--- config.mk ---
export PLATFORM = ihp-sg13g2
export DESIGN_NAME = latency_scheduler
export DESIGN_NICKNAME = d
export VERILOG_FILES = /design/src/rtl/latency_scheduler.sv
export SDC_FILE = /design/constraint.sdc
export NUM_CORES = 1
export LEC_CHECK = 0
export BUFFER_PORTS_ARGS = -buffer_cell sg13g2_buf_2
export CORE_MARGIN = 25
export CORE_UTILIZATION = 46
export CTS_CLUSTER_SIZE = 6
export DETAILED_ROUTE_END_ITERATION = 8
export GPL_ROUTABILITY_DRIVEN = 1
export GPL_TIMING_DRIVEN = 0
export MAX_ROUTING_LAYER = Metal4
export PLACE_DENSITY = 0.73
export REMOVE_ABC_BUFFERS = 1
export SLEW_MARGIN = 20
export SYNTH_ARGS = -nofsm -noshare
export SYNTH_HDL_FRONTEND = slang
export SYNTH_SLANG_ARGS = --single-unit
--- constraint.sdc ---
create_clock -name clk -period 1.3 [get_ports clk]
set_clock_uncertainty 0.1 [all_clocks]
set_input_delay 0.26 -clock clk [delete_from_list [all_inputs] [get_ports clk]]
set_output_delay 0.26 -clock clk [all_outputs]
set_load 0.005 [all_outputs]
--- src/rtl/latency_scheduler.sv ---
// -----------------------------------------------------------------------------
// latency_scheduler
//
// Purpose:
//   Several requesters share one external datapath. The datapath has a fixed
//   latency and cannot stall. A round-robin arbiter grants one issue slot per
//   cycle. Each issued op carries its requester ID down a tag pipeline that
//   runs alongside the datapath. When an op reaches the end of the tag
//   pipeline, its result is written into a tagged output FIFO. Because the
//   datapath cannot stall, an op is issued only when a FIFO slot is
//   guaranteed to be free when that op retires.
//
// Ports:
//   clk            clock; all state changes on the rising edge
//   rst_n          asynchronous active-low reset
//   req_valid      per-requester op valid                      [NREQ]
//   req_data       per-requester operand, lane i at [i*WIDTH +: WIDTH]
//   req_ready      one-hot grant; an op transfers on valid & ready
//   pipe_in_data   operand sent to the datapath input (zero when no grant)
//   pipe_out_data  datapath output, LATENCY cycles after pipe_in_data
//   out_valid      FIFO head is valid
//   out_data       FIFO head result (zero when empty)
//   out_id         requester ID of the FIFO head (zero when empty)
//   out_ready      consumer accepts the FIFO head
//   in_flight      number of ops currently inside the datapath
//   busy           ops are in flight or the FIFO is non-empty
// -----------------------------------------------------------------------------
module latency_scheduler #(
  parameter int LATENCY    = 5,
  parameter int WIDTH      = 8,
  parameter int NREQ       = 4,
  parameter int FIFO_DEPTH = 8
) (
  input  logic                            clk,
  input  logic                            rst_n,
  input  logic [NREQ-1:0]                 req_valid,
  input  logic [NREQ*WIDTH-1:0]           req_data,
  output logic [NREQ-1:0]                 req_ready,
  output logic [WIDTH-1:0]                pipe_in_data,
  input  logic [WIDTH-1:0]                pipe_out_data,
  output logic                            out_valid,
  output logic [WIDTH-1:0]                out_data,
  output logic [$clog2(NREQ)-1:0]         out_id,
  input  logic                            out_ready,
  output logic [$clog2(LATENCY+1)-1:0]    in_flight,
  output logic                            busy
);

  localparam int          IDW     = $clog2(NREQ);
  localparam int          IFW     = $clog2(LATENCY + 1);
  localparam int          PW      = (FIFO_DEPTH > 1) ? $clog2(FIFO_DEPTH) : 1;
  localparam int          CW      = $clog2(FIFO_DEPTH + 1);
  localparam int unsigned NREQ_U  = NREQ;
  localparam int unsigned LAT_U   = LATENCY;
  localparam int unsigned DEPTH_U = FIFO_DEPTH;

  // ---------------------------------------------------------------------------
  // State
  // ---------------------------------------------------------------------------
  logic [IDW-1:0]   rr_ptr_q,    rr_ptr_d;
  logic [LATENCY-1:0] tag_vld_q, tag_vld_d;
  logic [IDW-1:0]   tag_id_q [LATENCY];
  logic [IDW-1:0]   tag_id_d [LATENCY];
  logic [PW-1:0]    wr_ptr_q,    wr_ptr_d;
  logic [PW-1:0]    rd_ptr_q,    rd_ptr_d;
  logic [CW-1:0]    count_q,     count_d;
  logic [IFW-1:0]   in_flight_q, in_flight_d;

  logic [WIDTH-1:0] data_mem [FIFO_DEPTH];
  logic [IDW-1:0]   id_mem   [FIFO_DEPTH];

  // ---------------------------------------------------------------------------
  // Control terms
  // ---------------------------------------------------------------------------
  logic           credit_ok;
  logic           grant_vld;
  logic [IDW-1:0] grant_idx;
  logic [IDW-1:0] cand;
  logic           xfer;
  logic           retire;
  logic           push;
  logic           pop;

  function automatic logic [PW-1:0] ptr_inc(input logic [PW-1:0] p);
    // Explicit wrap so that non-power-of-two depths work.
    if (p == PW'(DEPTH_U - 1)) return '0;
    return p + PW'(1);
  endfunction

  // Credit uses only registered state. Every op in the datapath already
  // owns a FIFO slot. A pop in this cycle frees its slot only from the
  // next cycle on.
  always_comb begin
    credit_ok = (32'(in_flight_q) + 32'(count_q)) < DEPTH_U;
  end

  // Round-robin search starts one position above the last granted index.
  // Grants are forced low while reset is asserted, so req_ready stays at
  // zero throughout reset.
  always_comb begin
    grant_vld = 1'b0;
    grant_idx = '0;
    cand      = '0;
    if (credit_ok && rst_n) begin
      for (int unsigned off = 1; off <= NREQ_U; off++) begin
        cand = IDW'((32'(rr_ptr_q) + off) % NREQ_U);
        if (!grant_vld && req_valid[cand]) begin
          grant_vld = 1'b1;
          grant_idx = cand;
        end
      end
    end
  end

  always_comb begin
    req_ready    = grant_vld ? (NREQ'(1) << grant_idx) : '0;
    pipe_in_data = grant_vld ? req_data[grant_idx*WIDTH +: WIDTH] : '0;
  end

  // A grant is given only to a valid requester, so every grant is a transfer.
  assign xfer   = grant_vld;
  assign retire = tag_vld_q[LATENCY-1];
  assign push   = retire;
  assign pop    = out_valid & out_ready;

  // ---------------------------------------------------------------------------
  // Next-state logic
  // ---------------------------------------------------------------------------
  always_comb begin
    rr_ptr_d = xfer ? grant_idx : rr_ptr_q;

    // The tag chain shifts every cycle. It mirrors the datapath, which can
    // never be stalled.
    tag_vld_d    = tag_vld_q;
    tag_id_d     = tag_id_q;
    tag_vld_d[0] = xfer;
    tag_id_d[0]  = xfer ? grant_idx : '0;
    for (int unsigned i = 1; i < LAT_U; i++) begin
      tag_vld_d[i] = tag_vld_q[i-1];
      tag_id_d[i]  = tag_id_q[i-1];
    end

    in_flight_d = in_flight_q;
    if (xfer && !retire) begin
      in_flight_d = in_flight_q + IFW'(1);
    end else if (!xfer && retire) begin
      in_flight_d = in_flight_q - IFW'(1);
    end

    count_d = count_q;
    if (push && !pop) begin
      count_d = count_q + CW'(1);
    end else if (pop && !push) begin
      count_d = count_q - CW'(1);
    end

    wr_ptr_d = push ? ptr_inc(wr_ptr_q) : wr_ptr_q;
    rd_ptr_d = pop  ? ptr_inc(rd_ptr_q) : rd_ptr_q;
  end

  // ---------------------------------------------------------------------------
  // Registers
  // ---------------------------------------------------------------------------
  always_ff @(posedge clk or negedge rst_n) begin
    if (!rst_n) begin
      rr_ptr_q    <= IDW'(NREQ_U - 1);
      tag_vld_q   <= '0;
      for (int unsigned i = 0; i < LAT_U; i++) begin
        tag_id_q[i] <= '0;
      end
      wr_ptr_q    <= '0;
      rd_ptr_q    <= '0;
      count_q     <= '0;
      in_flight_q <= '0;
    end else begin
      rr_ptr_q    <= rr_ptr_d;
      tag_vld_q   <= tag_vld_d;
      tag_id_q    <= tag_id_d;
      wr_ptr_q    <= wr_ptr_d;
      rd_ptr_q    <= rd_ptr_d;
      count_q     <= count_d;
      in_flight_q <= in_flight_d;
    end
  end

  // FIFO storage is not reset. The count and the pointers decide which
  // entries are valid.
  always_ff @(posedge clk) begin
    if (push) begin
      data_mem[wr_ptr_q] <= pipe_out_data;
      id_mem[wr_ptr_q]   <= tag_id_q[LATENCY-1];
    end
  end

  // ---------------------------------------------------------------------------
  // Outputs
  // ---------------------------------------------------------------------------
  always_comb begin
    out_valid = (count_q != '0);
    out_data  = out_valid ? data_mem[rd_ptr_q] : '0;
    out_id    = out_valid ? id_mem[rd_ptr_q]   : '0;
    in_flight = in_flight_q;
    busy      = (in_flight_q != '0) || out_valid;
  end

  // Credit accounting guarantees that a retiring op always finds a free slot.
  a_no_overflow: assert property (
    @(posedge clk) disable iff (!rst_n) push |-> (count_q < CW'(DEPTH_U))
  );

endmodule

==> metrics, run 1 <==
# fillers 1088; VDD IR max 0.0169 V; Mapped Area 10300 µm²; status complete, but fails checks; first-pass GRT wire length 31300 µm; Worst setup EP type output pin; # Taps 0; DIE AREA 39900 µm²; worst path cell trace buf_8, a22oi_1, o21ai_1, buf_2, buf_2, nor2_2, nand2_2, buf_4, o21ai_1, buf_2; Post-Synthesis Cells 482; power consumption 15.4 mW; max-fanout violation count 1; CTS tree built; CP Data Required Time 0.94 ns; CP Class flop to output pin; worst-path fanout max 8; LEAKAGE 665 nW; delay-heaviest family, CP buffers and inverters; ant diodes 0; grt total ovfl 0; Reg-to-Reg End in_flight[2]; Post-CTS Hold Fix Bufs 0; row cnt 39; Hold Path Class primary input to async pin; max_cap viols 0; Die Y 200 µm; R2R setup slack 0.04 ns; crit path launch type flop; total core area 22000 µm²; Bufs on Longest Clock Path 2; DR DRC count 0; Critical Path Slowest Stage Cell dfrbpq_2; Primary FF master, synth dfrbpq_1; DP HPWL 14800 µm; Post-DRT Antenna Nets 0; clock-pin slew on the worst setup and hold paths 0.03 ns; CP Launch Point count_q[2]; total global-route track usage 9.64%; Synth Area per Inst 21.4 µm²; critical path's most frequent cell buf_2; WL Metal2 11200 µm; cell with the most instances after synthesis dfrbpq_1; Slew @ Worst Pin 0.238 ns; vias in the first global route 4378; later-pin clock latency in the skew report 0.29 ns; Routed WL per cell 30.0 µm; htree depth 4; multi-input combinational cell area 4470 µm²; largest net degree at the start of global routing 17; worst r2r src count_q[2]; first-pass detailed-route iteration total 4; P per Cell Area 1180 nW/µm²; crit share post-route 134%; Highest Signal Layer Metal4; fin area 13100 µm²; Final Critical Period 1.75 ns; chip width 200 µm; Buf+Inv Stages, Crit Path 5; Slew Viols, Final 0; final net count 732; RD Place Congestion 0.711; root buffer cell buf_8; Worst EP arrival 1.39 ns; register area share after synthesis 52.2%; Slew HR 90.5%; Setup-failing EPs final 24; Setup crit end pipe_in_data[7]; Crit path largest cell delay 0.19 ns; Max Fclk 572 MHz; vias per inst 6.11; dominant cell type by area after synthesis dfrbpq_1; Num Clock Sinks 110; initial antenna violation count 0; post-synth top area share 52.2%; failing checks fanout limit, setup timing; WP depth 10; Area Growth Syn to Fin 26.6%; Total Wirelength 20600 µm; port bufs 73; top cells by area, synth dfrbpq_1 52%, mux2_1 14%, mux4_1 7.4%; synthesis-stage register bit count 110; CTS Buf Count 17; Starting Density 46.9%; final hold vios 0; WL Metal3 8820 µm; Detailed Route Iter0 Violations 296; crit path setup slack, layout -0.447 ns; Via Count 4183; YS warnings 1; DR WL Metal4 499 µm; cells on worst reg2reg path 9; FF+latch area 5410 µm²; Distinct cells, synth 38; num ports 74; RSZ-0062 raised after global routing yes; most frequent cells after synthesis 110 x dfrbpq_1, 81 x mux2_1, 38 x o21ai_1, 28 x buf_1, 22 x nand3_1; fraction of layout instances using a drive strength above 1 28.0%; Cell Area, Placed 11300 µm²
[cell families (layout without fill, tap and decap cells)]
group / after synthesis / after routing / share of synthesized area [%]
buffers and inverters: 57 / 181 / 5.80
xor gates and xnor gates: 13 / 13 / 1.83
other: 1 / 80 / 0.0704
and+or+nand+nor: 135 / 135 / 12.4
DFF: 110 / 110 / 52.2
AOI/OAI and AO/OA: 65 / 65 / 6.03
muxes: 101 / 101 / 21.6
[registers in the layout, summed over array words and instances (netlist names)]
signal     count
rr_ptr_q       2
tag_id_d       8
id_mem        16
rd_ptr_q       3
in_flight      3
wr_ptr_q       3
tag_vld_q      5
count_q        4
tag_id_q       2
data_mem      64
[cell usage in the layout, fill, tap and decap left out, types with 11 or more instances in the layout]
cell	n
nor2b_1	18
buf_1	39
mux2_1	81
nand2b_1	15
dfrbpq_1	101
and2_1	18
buf_16	22
o21ai_1	38
nand3_1	22
tiehi	80
buf_8	14
buf_2	89
nand2_2	11
a22oi_1	11
xnor2_1	11
mux4_1	20
a21oi_2	11
[worst min-delay path by stage]
stage                         to  depth (start not counted)  slack, ns         start
finish              tag_vld_q[0]                          1       0.05         rst_n
global route        tag_vld_q[0]                          1       0.03         rst_n
CTS                 tag_vld_q[0]                          1       0.04         rst_n
detailed placement  tag_vld_q[4]                          0       0.08  tag_vld_q[3]
global placement    tag_vld_q[4]                          0       0.09  tag_vld_q[3]
floorplan            tag_id_d[0]                          0       0.08   tag_id_d[2]
[what timing repair did]
action	CTS	global route
pin swaps	31	20
setup endpoints to repair	97	75
setup buffers	28	17
gates resized for setup	96	37
[stage by stage]
| step | instances | setup slack, ns | setup TNS [ns] | hold slack, ns | util [%] |
|---|---|---|---|---|---|
| 5_1_grt | 685 | -0.542 | -8.82 | 0.0331 | 59.4 |
| 2_1_floorplan | 510 | -0.352 | -7.15 | 0.0836 | - |
| 3_3_place_gp | 583 | -0.920 | -48.67 | 0.0857 | 49.9 |
| 4_1_cts | 671 | -0.422 | -7.31 | 0.0404 | 58.0 |
| 6_report | 685 | -0.447 | -6.66 | 0.0545 | 59.4 |
| 3_5_place_dp | 629 | -0.675 | -27.56 | 0.0842 | 51.5 |
[cell type report]
| class | count | area share (%) |
|---|---|---|
| clock inverter | 2 | 0.0833 |
| sequential | 110 | 41.4 |
| clock buffer | 17 | 5.74 |
| multi-input combinational | 314 | 34.2 |
| tie | 80 | 4.45 |
| timing repair buffer | 156 | 13.8 |
| inverter | 6 | 0.333 |
[per-layer routing]
metal	track usage (%)	vias to the layer above
Metal1	-	2143
Metal4	0.236	0
Metal3	10.9	105
Metal5	-	-
Metal2	17.5	1935
[power by group]
part | total [mW] | internal [mW] | switching, mW
sequential | 7.38 | 6.73 | 0.654
clock | 2.77 | 1.85 | 0.922
combinational | 5.23 | 3.17 | 2.06
Power figures use the tool's default switching activity.
==> inputs of run 2 (changes only) <==
--- a/config.mk
+++ b/config.mk
@@ -13,7 +13,7 @@
 export GPL_ROUTABILITY_DRIVEN = 1
 export GPL_TIMING_DRIVEN = 0
 export MAX_ROUTING_LAYER = Metal4
-export PLACE_DENSITY = 0.73
+export PLACE_DENSITY = 0.7
 export REMOVE_ABC_BUFFERS = 1
 export SLEW_MARGIN = 20
 export SYNTH_ARGS = -nofsm -noshare
==> constraint.sdc (replaced) <==
create_clock -name clk -period 2 [get_ports clk]
set_clock_uncertainty 0.1 [all_clocks]
set_input_delay 0.4 -clock clk [delete_from_list [all_inputs] [get_ports clk]]
set_output_delay 0.4 -clock clk [all_outputs]
set_load 0.005 [all_outputs]
==> metrics, run 2 (same netlist as run 1, synthesis figures left out) <==
status complete, but fails checks (unchanged); failing checks fanout limit (was fanout limit, setup timing); clock-pin slew on the worst setup and hold paths 0.03 ns (about the same); later-pin clock latency in the skew report 0.29 ns (about the same); grt total ovfl 0 (unchanged); Die Y 200 µm (unchanged); first-pass detailed-route iteration total 4 (unchanged); CTS Buf Count 17 (unchanged); Max Fclk 515 MHz; RD Place Congestion 0.698 (was 0.711); # Taps 0 (unchanged); Routed WL per cell 29.5 µm (was 30.0 µm); CP Data Required Time 1.50 ns (was 0.94 ns); Worst EP arrival 1.44 ns (was 1.39 ns); total core area 22000 µm² (unchanged); chip width 200 µm (unchanged); max reg flops 64 (unchanged); crit share post-route 97.1%; part of the power in registers 50.8% (was 48.0%); Num Clock Sinks 110 (unchanged); root buffer cell buf_8 (unchanged); htree depth 4 (unchanged); Logic pwr share 30.0% (was 34.0%); DR WL Metal4 637 µm (was 499 µm); WL Metal3 8640 µm (was 8820 µm); Slew Viols, Final 0 (unchanged); max-fanout violation count 1 (unchanged); first-pass GRT wire length 29700 µm (was 31300 µm); RSZ-0062 raised after global routing yes (unchanged); max_cap viols 0 (unchanged); CTS tree built (unchanged); R2R setup slack 0.39 ns (was 0.04 ns); Area Growth Syn to Fin 19.3% (was 26.6%); HP Start tag_vld_q[3]; Metal4 Usage GRT 0.0786% (was 0.236%); CP Launch Point rr_ptr_q[0] (was count_q[2]); crit path launch type flop (unchanged); Via Count 4002 (was 4183); fraction of layout instances using a drive strength above 1 19.7% (was 28.0%); largest net degree at the start of global routing 17 (unchanged); port bufs 73 (unchanged); grt peak-use layer Metal2 (unchanged); Slew @ Worst Pin 0.416 ns (was 0.238 ns); Slew HR 83.4% (was 90.5%); commonest non-fill, non-tap cell in the layout dfrbpq_1 (unchanged); most frequent cells in the layout 108 x dfrbpq_1, 82 x buf_2, 81 x mux2_1 (was 101 x dfrbpq_1, 89 x buf_2, 81 x mux2_1); Reg with most FFs data_mem (unchanged); switching share of power 23.2% (was 23.6%); DIE AREA 39900 µm² (unchanged); Hold WS 0.0905 ns (was 0.0545 ns); Starting Density 46.9% (unchanged); DR DRC count 0 (unchanged); vias in the first global route 4255 (was 4378); GR Layer Usage Metal2 16.4% (was 17.5%); ant diodes 0 (unchanged); Cell Area, Placed 11300 µm² (about the same); clock power share 19.2% (was 18.0%); Total Wirelength 19500 µm (was 20600 µm); Detailed Route Iter0 Violations 292 (was 296); CP Class flop to output pin (unchanged); P per Cell Area 762 nW/µm² (was 1180 nW/µm²); Bufs on Longest Clock Path 2 (unchanged); DP HPWL 14600 µm (was 14800 µm); row cnt 39 (unchanged); worst-path fanout max 8 (unchanged); initial antenna violation count 0 (unchanged); VDD IR max 0.00305 V (was 0.0169 V); Metal3 Usage GRT 10.6% (was 10.9%); LEAKAGE 694 nW (was 665 nW); WL Metal2 10200 µm (was 11200 µm); worst r2r src tag_vld_q[4] (was count_q[2]); Pint 7.20 mW (was 11.7 mW); NetSw 2.18 mW (was 3.64 mW); final net count 706 (was 732); Post-DRT Antenna Nets 0 (unchanged); total global-route track usage 9.15% (was 9.64%); final hold vios 0 (unchanged); num ports 74 (unchanged); Setup-failing EPs final 0 (was 24); Hold Path Class flop to flop (was primary input to async pin); fin area 12300 µm² (was 13100 µm²); Worst setup EP type output pin (unchanged); Final Critical Period 1.94 ns; vias per inst 6.07 (was 6.11)
run 2: changes by cell type in the layout (fill, tap and decap cells not counted), moves of 9 or more:
cell / change
buf_8: -10
a21oi_2: -10
a21oi_1: +10
nand2_1: +9
nand2_2: -9
run 2: path summary, 6_finish.rpt:
kind                                         to  depth (start not counted)
worst max-delay path            pipe_in_data[3]                          8
worst min-delay path               tag_vld_q[4]                          0
worst max register to register   data_mem[2][7]                          5
worst min register to register     tag_vld_q[4]                          0
max in group asynchronous           tag_id_d[2]                          3
min in group asynchronous           tag_id_d[7]                          1
run 2: routing by layer:
layer	part of all wire [%]	vias up
Metal4	3.3	0
Metal5	0	-
Metal2	52	1803
Metal1	-	2084
Metal3	44	115
run 2: critical path: stages, from the launching register on:
cell,delay (ns)
dfrbpq_2,0.20
buf_1,0.10
and2_2,0.10
o21ai_1,0.15
buf_2,0.16
and4_2,0.20
o21ai_1,0.08
o21ai_1,0.06
buf_2,0.11
run 2: power groups by stage:
stage | clock network [mW] | registers (mW) | logic [mW]
after detailed placement | 0 | 4.76 | 2.73
after global routing | 1.91 | 4.85 | 3.07
after CTS | 1.83 | 4.75 | 2.80
after floorplan | 0 | 4.81 | 1.77
final | 1.80 | 4.76 | 2.81
after global placement | 0 | 4.99 | 2.32
run 2: cell type report:
type	count	area [µm²]
tie	80	581
clock buffer	17	749
multi-input combinational	314	4350
fill	1136	9700
sequential	110	5390
timing repair buffer	130	1180
clock inverter	2	10.9
inverter	6	38.1
run 2: what timing repair did:
| action | in CTS | in global routing |
|---|---|---|
| setup buffers | 4 | 8 |
| resized for setup | 23 | 12 |
| hold buffers | 0 | 0 |
| pin swaps | 3 | 6 |
| setup endpoints to repair | 21 | 19 |
run 2: per-stage QoR:
stage	util, %	setup slack, ns	cells	total power, mW	TNS, ns
2_1_floorplan	-	0.0680	510	6.57	0
3_3_place_gp	49.9	-0.516	583	7.31	-6.68
3_5_place_dp	51.5	-0.391	631	7.48	-3.20
4_1_cts	55.5	0.00423	652	9.37	0
5_1_grt	55.9	-0.0663	659	9.83	-0.281
6_report	55.9	0.0586	659	9.38	0
==> inputs of run 3 (changes only) <==
--- a/config.mk
+++ b/config.mk
@@ -7,13 +7,13 @@
 export LEC_CHECK = 0
 export BUFFER_PORTS_ARGS = -buffer_cell sg13g2_buf_2
 export CORE_MARGIN = 25
-export CORE_UTILIZATION = 46
+export CORE_UTILIZATION = 35
 export CTS_CLUSTER_SIZE = 6
 export DETAILED_ROUTE_END_ITERATION = 8
-export GPL_ROUTABILITY_DRIVEN = 1
+export GPL_ROUTABILITY_DRIVEN = 0
 export GPL_TIMING_DRIVEN = 0
 export MAX_ROUTING_LAYER = Metal4
-export PLACE_DENSITY = 0.7
+export PLACE_DENSITY = 0.56
 export REMOVE_ABC_BUFFERS = 1
 export SLEW_MARGIN = 20
 export SYNTH_ARGS = -nofsm -noshare
==> metrics, run 3 (same netlist as run 1, synthesis figures left out) <==
status complete, but fails checks (unchanged); failing checks fanout limit (unchanged); DP HPWL 15800 µm (was 14600 µm); max_cap viols 0 (unchanged); Final Critical Period 1.98 ns (was 1.94 ns); P per Cell Area 762 nW/µm² (about the same); Worst setup EP type output pin (unchanged); Hold Path Class flop to flop (unchanged); RSZ-0062 raised after global routing yes (unchanged); crit path launch type flop (unchanged); CP Class flop to output pin (unchanged); Setup crit end pipe_in_data[3] (unchanged); Slew HR 85.1% (was 83.4%); final hold vios 0 (unchanged); Reg-to-Reg End data_mem[3][6] (was data_mem[2][7]); DIE AREA 49100 µm² (was 39900 µm²); power consumption 9.40 mW (was 9.38 mW); later-pin clock latency in the skew report 0.30 ns (was 0.29 ns); clock-pin slew on the worst setup and hold paths 0.03 ns (about the same); Post-CTS Hold Fix Bufs 0 (unchanged); Total Wirelength 20500 µm (was 19500 µm); NetSw 2.19 mW (was 2.18 mW); post-route insts no fill 662 (was 659); Starting Density 35.5% (was 46.9%); Setup-failing EPs final 0 (unchanged); Pint 7.21 mW (was 7.20 mW); multi-input combinational cell area 4350 µm² (about the same); DR DRC count 0 (unchanged); most frequent cells in the layout 109 x dfrbpq_1, 87 x buf_2, 81 x mux2_1 (was 108 x dfrbpq_1, 82 x buf_2, 81 x mux2_1); htree depth 4 (unchanged); vias per inst 6.00 (was 6.07); Reg with most FFs data_mem (unchanged); Via Count 3970 (was 4002); vias in the first global route 4340 (was 4255); final net count 709 (was 706); total core area 29100 µm² (was 22000 µm²); commonest non-fill, non-tap cell in the layout dfrbpq_1 (unchanged); row cnt 45 (was 39); crit share post-route 99.2% (was 97.1%); worst r2r src tag_vld_q[4] (unchanged); ant diodes 0 (unchanged); port bufs 73 (unchanged); VDD IR max 0.00595 V (was 0.00305 V); Worst EP arrival 1.48 ns (was 1.44 ns); first-pass detailed-route iteration total 4 (unchanged); Detailed Route Iter0 Violations 162 (was 292); setup_tns 0 ns (unchanged); fraction of layout instances using a drive strength above 1 20.2% (was 19.7%); max reg flops 64 (unchanged); Die Y 222 µm (was 200 µm); # fillers 1725 (was 1136); CTS Buf Count 17 (unchanged); placed cells 630 (was 631); CP Data Required Time 1.50 ns (about the same); first-pass GRT wire length 31200 µm (was 29700 µm); Num Clock Sinks 110 (unchanged); initial antenna violation count 0 (unchanged); part of the power in registers 50.2% (was 50.8%); chip width 222 µm (was 200 µm); root buffer cell buf_8 (unchanged); Area Growth Syn to Fin 19.5% (was 19.3%); R2R setup slack 0.40 ns (was 0.39 ns); # Taps 0 (unchanged); worst-path fanout max 8 (unchanged); switching share of power 23.3% (was 23.2%); grt total ovfl 0 (unchanged); Slew @ Worst Pin 0.374 ns (was 0.416 ns); CP Launch Point rr_ptr_q[0] (unchanged); FF+latch area 5390 µm² (about the same); total global-route track usage 7.91% (was 9.15%); max-fanout violation count 1 (unchanged); num ports 74 (unchanged); Logic pwr share 30.6% (was 30.0%); largest net degree at the start of global routing 17 (unchanged); Slew Viols, Final 0 (unchanged); CTS tree built (unchanged); Post-DRT Antenna Nets 0 (unchanged); clock power share 19.2% (about the same); Bufs on Longest Clock Path 2 (unchanged); Routed WL per cell 31.0 µm (was 29.5 µm); LEAKAGE 1120 nW (was 694 nW); Max Fclk 504 MHz (was 515 MHz); cells on worst reg2reg path 5 (unchanged)
-- run 3: cell types whose count changed in the layout (fill, tap and decap cells not counted), sizes merged --
cell / before / now
buf: 147 / 150
-- run 3: final cells by class --
class / instances / share of cell area, %
timing repair buffer: 133 / 9.79
clock inverter: 2 / 0.0883
inverter: 6 / 0.309
multi-input combinational: 314 / 35.3
tie: 80 / 4.71
sequential: 110 / 43.7
clock buffer: 17 / 6.08
-- run 3: repair_timing --
action / CTS / global route
endpoints found under the setup margin: 23 / 16
resized for setup: 28 / 12
setup buffers: 6 / 7
cloned: 0 / 0
pin swaps: 3 / 2
-- run 3: worst min path at each step --
stage | depth (start not counted) | to | start | slack [ns]
final | 0 | tag_id_q[0] | tag_id_d[0] | 0.08
after detailed placement | 0 | tag_id_d[0] | tag_id_d[2] | 0.08
after CTS | 0 | tag_id_d[2] | tag_id_d[4] | 0.09
after floorplan | 0 | tag_id_d[0] | tag_id_d[2] | 0.08
after global placement | 0 | tag_id_d[0] | tag_id_d[2] | 0.08
after global routing | 0 | tag_id_q[0] | tag_id_d[0] | 0.08
-- run 3: power groups by stage --
stage	clock network (mW)	registers (mW)	logic (mW)
detailed placement	0	4.74	2.78
global placement	0	5.01	2.35
CTS	1.84	4.72	2.87
floorplan	0	4.81	1.77
global route	1.92	4.80	3.15
finish	1.81	4.71	2.88
-- run 3: metal layers --
layer	vias to the layer above	track usage (%)	wire, µm
Metal5	-	-	0
Metal4	0	0.109	333
Metal3	48	9.60	9560
Metal2	1835	13.5	10600
Metal1	2087	-	-
-- run 3: metrics by stage --
| stage | setup WS [ns] | area, µm² | utilization (%) | hold WS (ns) |
|---|---|---|---|---|
| 3_5_place_dp | -0.425 | 11300 | 39.0 | 0.0842 |
| 3_3_place_gp | -0.618 | 11000 | 37.8 | 0.0837 |
| 5_1_grt | -0.0991 | 12300 | 42.4 | 0.0816 |
| 6_report | 0.0154 | 12300 | 42.4 | 0.0834 |
| 2_1_floorplan | 0.0680 | 10300 | - | 0.0836 |
| 4_1_cts | 0.00109 | 12200 | 42.1 | 0.0924 |
-- run 3: critical path, stage by stage (launching register included) --
cell and delay [ns]:
dfrbpq_2 0.20, and2_2 0.14, buf_8 0.08, a221oi_1 0.07
buf_2 0.10, buf_2 0.08, nor4_2 0.14, buf_4 0.16
o21ai_1 0.07, o21ai_1 0.05, buf_2 0.10
